==> src/rtl/led_anim_pkg.sv <==
// Shared encodings and helpers for the multi-channel LED animator.
package led_anim_pkg;

  typedef enum logic [1:0] {
    MODE_WALK_L = 2'd0,
    MODE_WALK_R = 2'd1,
    MODE_BOUNCE = 2'd2,
    MODE_FILL   = 2'd3
  } mode_e;

  typedef enum logic {
    DIR_UP   = 1'b0,
    DIR_DOWN = 1'b1
  } dir_e;

  // Direction a freshly (re)started animation begins with.
  function automatic dir_e start_dir(input mode_e m);
    return (m == MODE_WALK_R) ? DIR_DOWN : DIR_UP;
  endfunction

endpackage

==> src/rtl/led_anim_multi_pwm.sv <==
// Free-running PWM counter with duty compare; optional second compare for the trail
// (extra ports present only when LED_ANIM_TRAIL_EN is defined).
module led_pwm_gen #(
  parameter int unsigned PWM_W = 4
) (
  input  logic             clk,
  input  logic             rst,
  input  logic             en,
  input  logic [PWM_W-1:0] duty,
`ifdef LED_ANIM_TRAIL_EN
  input  logic [PWM_W-1:0] aux_duty,
  output logic             aux_on_c,
`endif
  output logic             pwm_on_c
);

  localparam logic [PWM_W-1:0] DUTY_FULL = {PWM_W{1'b1}};

  logic [PWM_W-1:0] cnt_q;

  // Counter wraps naturally at 2^PWM_W and freezes while disabled.
  always_ff @(posedge clk or posedge rst) begin
    if (rst) begin
      cnt_q <= '0;
    end else if (en) begin
      cnt_q <= cnt_q + PWM_W'(1);
    end
  end

  // All-ones duty is fully on rather than (2^PWM_W-1)/2^PWM_W.
  assign pwm_on_c = (duty == DUTY_FULL) | (cnt_q < duty);

`ifdef LED_ANIM_TRAIL_EN
  assign aux_on_c = (cnt_q < aux_duty);
`endif

endmodule

==> src/rtl/led_anim_multi.sv <==
// N_LED-wide LED animator: walk left/right, bounce and fill with PWM brightness.
// Define LED_ANIM_TRAIL_EN to light the previous position at half brightness.
module led_anim_multi
  import led_anim_pkg::*;
#(
  parameter int unsigned N_LED  = 8,
  parameter int unsigned STEP_W = 16,
  parameter int unsigned PWM_W  = 4,
  parameter int unsigned POS_W  = $clog2(N_LED)
) (
  input  logic              clk,
  input  logic              rst,
  input  logic              en,
  input  logic [1:0]        mode,
  input  logic [STEP_W-1:0] step_div,
  input  logic [PWM_W-1:0]  duty,
  output logic [N_LED-1:0]  out,
  output logic [POS_W-1:0]  pos,
  output logic              step_pulse
);

  localparam int unsigned      LAST_IDX = N_LED - 1;
  localparam logic [POS_W-1:0] LAST_POS = POS_W'(LAST_IDX);

  logic [STEP_W-1:0] cnt_q, cnt_d;
  logic              tick_c;
  logic [POS_W-1:0]  pos_d;
  dir_e              dir_q, dir_d;
  mode_e             mode_q, mode_d;
  mode_e             mode_in;
  logic              step_pulse_d;
  logic [N_LED-1:0]  mask_c;
  logic [N_LED-1:0]  out_d;
  logic              pwm_on_c;

`ifdef LED_ANIM_TRAIL_EN
  logic [POS_W-1:0]  prev_q, prev_d;
  logic [N_LED-1:0]  trail_c;
  logic              trail_on_c;
`endif

  assign mode_in = mode_e'(mode);

  led_pwm_gen #(
    .PWM_W (PWM_W)
  ) u_pwm (
    .clk      (clk),
    .rst      (rst),
    .en       (en),
    .duty     (duty),
`ifdef LED_ANIM_TRAIL_EN
    .aux_duty (duty >> 1),
    .aux_on_c (trail_on_c),
`endif
    .pwm_on_c (pwm_on_c)
  );

  // State register.
  always_ff @(posedge clk or posedge rst) begin
    if (rst) begin
      cnt_q      <= '0;
      pos        <= '0;
      dir_q      <= DIR_UP;
      mode_q     <= MODE_WALK_L;
      step_pulse <= 1'b0;
      out        <= '0;
`ifdef LED_ANIM_TRAIL_EN
      prev_q     <= '0;
`endif
    end else begin
      cnt_q      <= cnt_d;
      pos        <= pos_d;
      dir_q      <= dir_d;
      mode_q     <= mode_d;
      step_pulse <= step_pulse_d;
      out        <= out_d;
`ifdef LED_ANIM_TRAIL_EN
      prev_q     <= prev_d;
`endif
    end
  end

  // Prescaler and step sequencing.
  always_comb begin
    cnt_d        = cnt_q;
    tick_c       = 1'b0;
    pos_d        = pos;
    dir_d        = dir_q;
    mode_d       = mode_q;
    step_pulse_d = 1'b0;
`ifdef LED_ANIM_TRAIL_EN
    prev_d       = prev_q;
`endif

    if (en) begin
      if (cnt_q == step_div) begin
        cnt_d  = '0;
        tick_c = 1'b1;
      end else if (cnt_q > step_div) begin
        // step_div shrank below the running count: restart silently.
        cnt_d = '0;
      end else begin
        cnt_d = cnt_q + STEP_W'(1);
      end
    end

    if (tick_c) begin
      step_pulse_d = 1'b1;
      if (mode_in != mode_q) begin
        mode_d = mode_in;
        pos_d  = (mode_in == MODE_WALK_R) ? LAST_POS : '0;
        dir_d  = start_dir(mode_in);
`ifdef LED_ANIM_TRAIL_EN
        prev_d = pos_d;
`endif
      end else begin
`ifdef LED_ANIM_TRAIL_EN
        prev_d = pos;
`endif
        unique case (mode_q)
          MODE_WALK_R: begin
            pos_d = (pos == '0) ? LAST_POS : pos - POS_W'(1);
          end
          MODE_BOUNCE: begin
            // Reversal happens on the step after reaching an end, so ends are held once.
            if (dir_q == DIR_UP) begin
              if (pos == LAST_POS) begin
                dir_d = DIR_DOWN;
                pos_d = LAST_POS - POS_W'(1);
              end else begin
                pos_d = pos + POS_W'(1);
              end
            end else begin
              if (pos == '0) begin
                dir_d = DIR_UP;
                pos_d = POS_W'(1);
              end else begin
                pos_d = pos - POS_W'(1);
              end
            end
          end
          default: begin
            pos_d = (pos == LAST_POS) ? '0 : pos + POS_W'(1);
          end
        endcase
      end
    end
  end

  // Lit-LED mask: one-hot for the moving modes, thermometer for FILL.
  always_comb begin
    mask_c = '0;
    if (mode_q == MODE_FILL) begin
      for (int i = 0; i < int'(N_LED); i++) begin
        mask_c[i] = (POS_W'(i) <= pos);
      end
    end else begin
      mask_c[pos] = 1'b1;
    end
  end

`ifdef LED_ANIM_TRAIL_EN
  // Trail only after a real advance; prev equals pos after reset or restart.
  always_comb begin
    trail_c = '0;
    if ((mode_q != MODE_FILL) && (prev_q != pos)) begin
      trail_c[prev_q] = 1'b1;
    end
  end

  assign out_d = en ? ((mask_c & {N_LED{pwm_on_c}}) | (trail_c & {N_LED{trail_on_c}}))
                    : '0;
`else
  assign out_d = en ? (mask_c & {N_LED{pwm_on_c}}) : '0;
`endif

endmodule

==> config.mk <==
export PLATFORM = ihp-sg13g2
export DESIGN_NAME = led_anim_multi
export DESIGN_NICKNAME = d
export VERILOG_FILES = /design/src/rtl/led_anim_pkg.sv /design/src/rtl/led_anim_multi_pwm.sv /design/src/rtl/led_anim_multi.sv
export SDC_FILE = /design/constraint.sdc
export NUM_CORES = 1
export LEC_CHECK = 0
export BUFFER_PORTS_ARGS = -buffer_cell sg13g2_buf_4
export CORE_ASPECT_RATIO = 1.25
export CORE_MARGIN = 20
export CORE_UTILIZATION = 30
export CTS_CLUSTER_DIAMETER = 80
export DETAILED_ROUTE_END_ITERATION = 8
export GPL_TIMING_DRIVEN = 0
export SLEW_MARGIN = 25
export SYNTH_ARGS = -nofsm -noshare
export SYNTH_HDL_FRONTEND = slang
export SYNTH_SLANG_ARGS = --single-unit
==> constraint.sdc <==
create_clock -name clk -period 3.4 [get_ports clk]
set_clock_uncertainty 0.05 [all_clocks]
set_input_delay 0.51 -clock clk [delete_from_list [all_inputs] [get_ports clk]]
set_output_delay 0.51 -clock clk [all_outputs]
set_load 0.02 [all_outputs]
==> impl_metrics.env, run 1 <==
export IMPL_ir_drop_mv=1.41
export IMPL_post_cts_resized=0
export IMPL_relSlewSlack_pct=85.2
export IMPL_cp_arrival_ns=1.99
export IMPL_initial_core_util_pct=31.0
export IMPL_dieArea_sq_mm=0.0240
export IMPL_worstSetupStartpointType="input pin"
export IMPL_switching_share_pct=21.9
export IMPL_ys_seq_elements=35
export IMPL_drt_iter0_drc=87
export IMPL_cts_root_buf="buf_4"
export IMPL_antenna_cells=0
export IMPL_portBuffers=36
export IMPL_power_frac_clock_pct=19.1
export IMPL_postRouteWirelength_um=7440
export IMPL_finalSetupTns_ns=0
export IMPL_mostFrequentLayoutCell="buf_4"
export IMPL_drcViolationCount=0
export IMPL_antenna_left=0
export IMPL_cp_max_fo=8
export IMPL_multiInputGateArea_sq_mm=0.00199
export IMPL_tritoncts="built"
export IMPL_ys_seq_area_share_pct=43.4
export IMPL_gp_congestion=0.487
export IMPL_nNetsFinal=349
export IMPL_wire_per_inst_um=22.7
export IMPL_end_kind="register"
export IMPL_seq_area_sq_mm=0.00171
export IMPL_core_area_sq_mm=0.0128
export IMPL_yosys_warnings=1
export IMPL_via_count=1942
export IMPL_max_clock_path_buffers=2
export IMPL_cell_internal_pwr_mw=0.825
export IMPL_timing_final_crit_share_pct=57.2
export IMPL_cts_clk_slew_worst_paths_ns=0.04
export IMPL_htree_num_levels=3
export IMPL_std_cell_rows=33
export IMPL_combPwrFrac_pct=16.7
export IMPL_synth_area_leaders="dfrbpq_1, xnor2_1, o21ai_1, nor2_1, a21oi_1"
export IMPL_drt_first_pass_iters=4
export IMPL_postCtsHoldBufs=0
export IMPL_grt_util_all_layers_pct=4.51
export IMPL_drv_fanout=0
export IMPL_synth_cell_area_sq_mm=0.00395
export IMPL_grt_start_max_net_pins=9
export IMPL_rsz0062_at_grt="false"
export IMPL_antenna_found_initial=0
export IMPL_ios=37
export IMPL_post_dp_hpwl_um=5850
export IMPL_fin_crit_ns=1.95
export IMPL_synth_nets=289
export IMPL_drive_gt1_share_pct=17.1
export IMPL_postCtsSetupRepairBufs=0
export IMPL_fmax_mhz=514
export IMPL_setup_violations_final=0
export IMPL_report_final_slew_viol_count=0
export IMPL_power_density_mw_per_mm2=224
export IMPL_clock_latency_ns=0.22
export IMPL_grt_pass1_wl_um=12200
export IMPL_grt_overflow=0
export IMPL_syn_to_final_growth_pct=19.6
export IMPL_power_switching_mw=0.232
export IMPL_final_util_pct=37.0
export IMPL_status="finished clean"
export IMPL_clkSinkCount=35
export IMPL_die_w_um=143
export IMPL_cts_buffers=9
export IMPL_cp_required_ns=3.45
export IMPL_crit_type="input pin to register"
export IMPL_fp_dieH_um=168
export IMPL_yosysUniqueCellTypes=30
export IMPL_worstMarginPinSlew_ns=0.370
export IMPL_final_cell_mix="buf_4, dfrbpq_1, inv_1, nor2_1, o21ai_1"
export IMPL_yosysTopAreaCell="dfrbpq_1"
export IMPL_max_cap_violations=0
export IMPL_synth_avg_cell_area_sq_um=15.0
export IMPL_vias_per_cell=5.94
export IMPL_seqPwrFrac_pct=64.2
export IMPL_p_leak_nw=517
export IMPL_nFillCells=859
export IMPL_syn_inst=264
export IMPL_grt_pass1_vias=1995
export IMPL_hold_violations=0
export IMPL_hold_class="register to register"
export IMPL_tapCellCount=0
export IMPL_synth_top_area_share_pct=43.4
-- path summary, 6_finish.rpt --
check | start | end | slack (ns) | cells past startpoint
worst max register to register | cnt_q[14] | cnt_q[9] | 1.56 | 11
worst max-delay path | step_div[14] | cnt_q[9] | 1.45 | 12
worst min-delay path | u_pwm.cnt_q[3] | u_pwm.cnt_q[3] | 0.24 | 1
worst min register to register | u_pwm.cnt_q[3] | u_pwm.cnt_q[3] | 0.24 | 1
min in group asynchronous | rst | cnt_q[15] | 0.58 | 3
max in group asynchronous | rst | out[0] | 2.19 | 5
-- power by group through the flow --
stage	Clock, mW	Sequential (mW)	Combinational [mW]
6_report	0.201	0.679	0.177
3_5_place_dp	0	0.686	0.177
2_1_floorplan	0	0.677	0.125
4_1_cts	0.209	0.679	0.178
3_3_place_gp	0	0.684	0.169
5_1_grt	0.226	0.684	0.198
-- final cells by class --
type	count	share of cell area (%)
Multi-Input combinational cell	195	42.2
Sequential cell	35	36.3
Timing Repair Buffer	49	13.1
Inverter	25	2.88
Clock buffer	9	2.77
Buffer	9	2.19
Clock inverter	5	0.576
-- per-layer routing --
| metal | routed length, um | up-vias | track usage, % |
|---|---|---|---|
| Metal1 | - | 1049 | - |
| Metal2 | 3980 | 851 | 11.9 |
| Metal3 | 3250 | 42 | 6.62 |
| Metal4 | 213 | 0 | 0.0575 |
| Metal5 | 0 | - | 0 |
-- synth_stat cells --
| cell type | instances |
|---|---|
| and2_1 | 6 |
| a21o_1 | 2 |
| and3_1 | 1 |
| a21oi_1 | 18 |
| nand2_1 | 21 |
| o21ai_1 | 25 |
| nor4_1 | 3 |
| nand3_1 | 9 |
| or4_2 | 1 |
| nor2_1 | 26 |
| xnor2_1 | 17 |
| buf_8 | 1 |
| buf_1 | 5 |
| mux2_1 | 2 |
| nor3_2 | 3 |
| dfrbpq_1 | 35 |
| inv_1 | 25 |
| nor2b_1 | 5 |
| nor4_2 | 1 |
| or2_1 | 3 |
| nand2b_1 | 12 |
| nor2_2 | 1 |
| nand4_1 | 7 |
| or3_1 | 2 |
| xor2_1 | 11 |
| mux2_2 | 1 |
| a221oi_1 | 8 |
| buf_4 | 3 |
| a22oi_1 | 3 |
| nor3_1 | 7 |
-- logic make-up (layout without fill, tap and decap cells) --
| kind of cell | after synthesis | count (layout) | synth area share (%) |
|---|---|---|---|
| compound gates | 56 | 56 | 14.3 |
| xor+xnor | 28 | 28 | 10.3 |
| buf+inv | 34 | 97 | 6.07 |
| flops | 35 | 35 | 43.4 |
| mux | 3 | 3 | 1.42 |
| simple gates | 108 | 108 | 24.5 |
-- through the flow --
stage | setup WS (ns) | cell area, sq um | std cells | total power, mW | hold WS, ns
after floorplan | 1.78 | 3950 | 264 | 0.802 | 0.210
after global routing | 1.34 | 4720 | 327 | 1.11 | 0.258
after global placement | 1.54 | 4470 | 300 | 0.853 | 0.223
after CTS | 1.48 | 4720 | 327 | 1.07 | 0.238
final | 1.45 | 4720 | 327 | 1.06 | 0.238
after detailed placement | 1.24 | 4570 | 313 | 0.863 | 0.226
-- worst max-delay path, cell delays in order --
cell,delay (ns)
buf_4,0.06
xor2_1,0.10
nor3_2,0.12
nand3_1,0.21
nor4_1,0.20
a221oi_1,0.11
buf_4,0.10
buf_1,0.15
nor2_2,0.12
buf_8,0.10
buf_1,0.16
nor2_1,0.07
-- state kept, by name (all words and copies together), names as in the netlist --
name         cells
dir_q            1
out              8
step_pulse       1
pos              3
mode_q           2
cnt_q           16
u_pwm.cnt_q      4
Power figures use the tool's default switching activity.
==> inputs of run 2 (changes only) <==
--- a/config.mk
+++ b/config.mk
@@ -5,6 +5,7 @@
 export SDC_FILE = /design/constraint.sdc
 export NUM_CORES = 1
 export LEC_CHECK = 0
+export ABC_AREA = 1
 export BUFFER_PORTS_ARGS = -buffer_cell sg13g2_buf_4
 export CORE_ASPECT_RATIO = 1.25
 export CORE_MARGIN = 20
==> constraint.sdc (replaced) <==
create_clock -name clk -period 1.8 [get_ports clk]
set_clock_uncertainty 0.05 [all_clocks]
set_input_delay 0.27 -clock clk [delete_from_list [all_inputs] [get_ports clk]]
set_output_delay 0.27 -clock clk [all_outputs]
set_load 0.02 [all_outputs]
==> run 2 against run 1 <==
Against the previous run: cell area down 2.9%; critical endpoint is now cnt_q[4]; wire length down 6.3%; highest routed layer unchanged; combinational power up 130%; setup slack worse by 1.2 ns.
==> impl_metrics.env, run 2 <==
export IMPL_ys_seq_area_share_pct=44.5
export IMPL_dp_cells=338
export IMPL_fin_ws_ns=0.267
export IMPL_synth_nets=320
export IMPL_drv_fanout=0
export IMPL_tritoncts="built"
export IMPL_ys_seq_elements=35
export IMPL_drt_iter0_drc=61
export IMPL_dpl_worst_slack_ns=0.154
export IMPL_reg2reg_slack_ns=0.27
export IMPL_report_final_slew_viol_count=0
export IMPL_reg2reg_to="cnt_q[4]"
export IMPL_path_depth=13
export IMPL_worstSetupStartpointType="register"
export IMPL_multiInputGateArea_sq_mm=0.00189
export IMPL_grt_pass1_vias=1842
export IMPL_wire_per_inst_um=19.8
export IMPL_status="finished clean"
export IMPL_portBuffers=36
export IMPL_cp_arrival_ns=1.60
export IMPL_yosys_area_share_simple_pct=35.1
export IMPL_wl_metal2_um=3850
export IMPL_finalSetupTns_ns=0
export IMPL_regMostFlops="cnt_q"
export IMPL_via_count=1849
export IMPL_final_cell_mix="nand2_1, inv_1, nor2_1, buf_4, dfrbpq_1"
export IMPL_std_cell_rows=32
export IMPL_setup_violations_final=0
export IMPL_cts_clk_slew_worst_paths_ns=0.04
export IMPL_drive_gt1_share_pct=16.8
export IMPL_hold_class="input pin to register"
export IMPL_postRouteWirelength_um=6970
export IMPL_drcViolationCount=0
export IMPL_final_cell_count_no_fill=352
export IMPL_hold_violations=0
export IMPL_initial_core_util_pct=31.6
export IMPL_grt_pass1_wl_um=11000
export IMPL_final_util_pct=37.6
export IMPL_die_w_um=141
export IMPL_yosysTopAreaCell="dfrbpq_1"
export IMPL_muxShareOfSynthArea_pct=0
export IMPL_crit_end="cnt_q[4]"
export IMPL_critPathTopFamily="simple AND/OR/NAND/NOR gates"
export IMPL_synth_top_area_share_pct=44.5
export IMPL_yosysUniqueCellTypes=23
export IMPL_postCtsSetupRepairBufs=0
export IMPL_largest_reg_flops=16
export IMPL_synth_comb_area_leader="simple AND/OR/NAND/NOR gates"
export IMPL_post_cts_resized=0
export IMPL_grt_util_all_layers_pct=4.26
export IMPL_routed_wl_metal4_um=83
export IMPL_dieArea_sq_mm=0.0236
export IMPL_antenna_left=0
export IMPL_clkSinkCount=35
export IMPL_power_density_mw_per_mm2=454
export IMPL_critPathBufInv=3
export IMPL_synthFlopType="dfrbpq_1"
export IMPL_crit_type="register to register"
export IMPL_nFillCells=817
export IMPL_dpl_cell_area_sq_mm=0.00443
export IMPL_clock_latency_ns=0.23
export IMPL_fp_dieH_um=167
export IMPL_cp_slowest_cell="dfrbpq_1"
export IMPL_finalPower_mw=2.08
export IMPL_ir_drop_mv=4.24
export IMPL_synth_area_leaders="dfrbpq_1, nand2_1, nor2_1, inv_1, xnor2_1"
export IMPL_max_stage_delay_ns=0.23
export IMPL_syn_to_final_growth_pct=19.0
export IMPL_drt_first_pass_iters=4
export IMPL_postCtsHoldBufs=0
export IMPL_cp_required_ns=1.86
export IMPL_grt_overflow=0
export IMPL_synth_xor_area_share_pct=5.65
export IMPL_core_area_sq_mm=0.0122
export IMPL_r2r_start="cnt_q[5]"
export IMPL_synth_cell_area_sq_mm=0.00385
export IMPL_ff2ff_path_depth=13
export IMPL_max_clock_path_buffers=2
export IMPL_htree_num_levels=3
export IMPL_tapCellCount=0
export IMPL_crit_start="cnt_q[5]"
export IMPL_fin_area_sq_mm=0.00458
export IMPL_yosysMostFrequentCell="nand2_1"
export IMPL_cts_root_buf="buf_4"
export IMPL_largestRegisters="cnt_q x16, out x8, u_pwm.cnt_q x4"
export IMPL_end_kind="register"
export IMPL_nNetsFinal=374
export IMPL_timing_final_crit_share_pct=85.2
export IMPL_seq_area_sq_mm=0.00171
export IMPL_syn_inst=295
export IMPL_relSlewSlack_pct=88.7
export IMPL_fin_crit_ns=1.53
export IMPL_cp_common_cell="nor2_1"
export IMPL_mostFrequentLayoutCell="nand2_1"
export IMPL_ios=37
export IMPL_rsz0062_at_grt="false"
export IMPL_fmax_mhz=652
export IMPL_synth_avg_cell_area_sq_um=13.1
export IMPL_gp_congestion=0.524
export IMPL_vias_per_cell=5.25
export IMPL_cp_max_fo=8
export IMPL_crit_chain="inv_1 -> nand2_1 -> nand2_1 -> nor2_1 -> nand2_1 -> nor2_1 -> nand2_1 -> nor2_1 -> nor2_1 -> a21oi_1 -> buf_2 -> buf_1 -> nor2_1"
export IMPL_max_cap_violations=0
export IMPL_synth_compound_area_share_pct=8.14
export IMPL_timing_hold_ws_ns=0.169
export IMPL_wl_metal3_um=3040
export IMPL_p_leak_nw=490
export IMPL_antenna_found_initial=0
export IMPL_synth_common_cells="nand2_1, nor2_1, inv_1, dfrbpq_1, a21oi_1"
export IMPL_post_dp_hpwl_um=5570
export IMPL_antenna_cells=0
export IMPL_worstMarginPinSlew_ns=0.283
export IMPL_grt_start_max_net_pins=9
export IMPL_cts_buffers=9
export IMPL_yosys_warnings=1
## run 2: how the worst min path moves through the flow
stage                   startpoint             end  slack [ns]  depth (start not counted)
global route                    en  u_pwm.cnt_q[0]        0.15                          2
global placement    u_pwm.cnt_q[0]  u_pwm.cnt_q[0]        0.23                          1
detailed placement  u_pwm.cnt_q[0]  u_pwm.cnt_q[0]        0.24                          1
CTS                        mode[0]       mode_q[0]        0.16                          3
finish                          en  u_pwm.cnt_q[0]        0.17                          2
floorplan           u_pwm.cnt_q[0]  u_pwm.cnt_q[0]        0.22                          1
## run 2: routing by layer
metal,vias to the layer above,share of wire [%],GRT usage [%]
Metal1,1045,-,-
Metal2,779,55,10.9
Metal3,25,44,6.65
Metal4,0,1.2,0
Metal5,-,0,0
## run 2: where the power goes
part | internal (mW) | switching (mW) | total [mW]
Combinational | 0.193 | 0.213 | 0.406
Sequential | 1.22 | 0.0694 | 1.29
Clock | 0.191 | 0.192 | 0.383
## run 2: cell families (layout without fill, tap and decap cells)
| logic type | Yosys count | in the layout |
|---|---|---|
| DFF | 35 | 35 |
| and+or+nand+nor | 167 | 167 |
| buffers and inverters | 45 | 102 |
| xor gates and xnor gates | 15 | 15 |
| AOI/OAI and AO/OA | 33 | 33 |
## run 2: layout make-up
class                      instances  share of cell area [%]
sequential                        35                    37.4
clock buffer                       9                    2.85
inverter                          44                    5.34
clock inverter                     5                   0.594
buffer                             1                   0.198
multi-input combinational        215                    41.1
timing repair buffer              43                    12.5
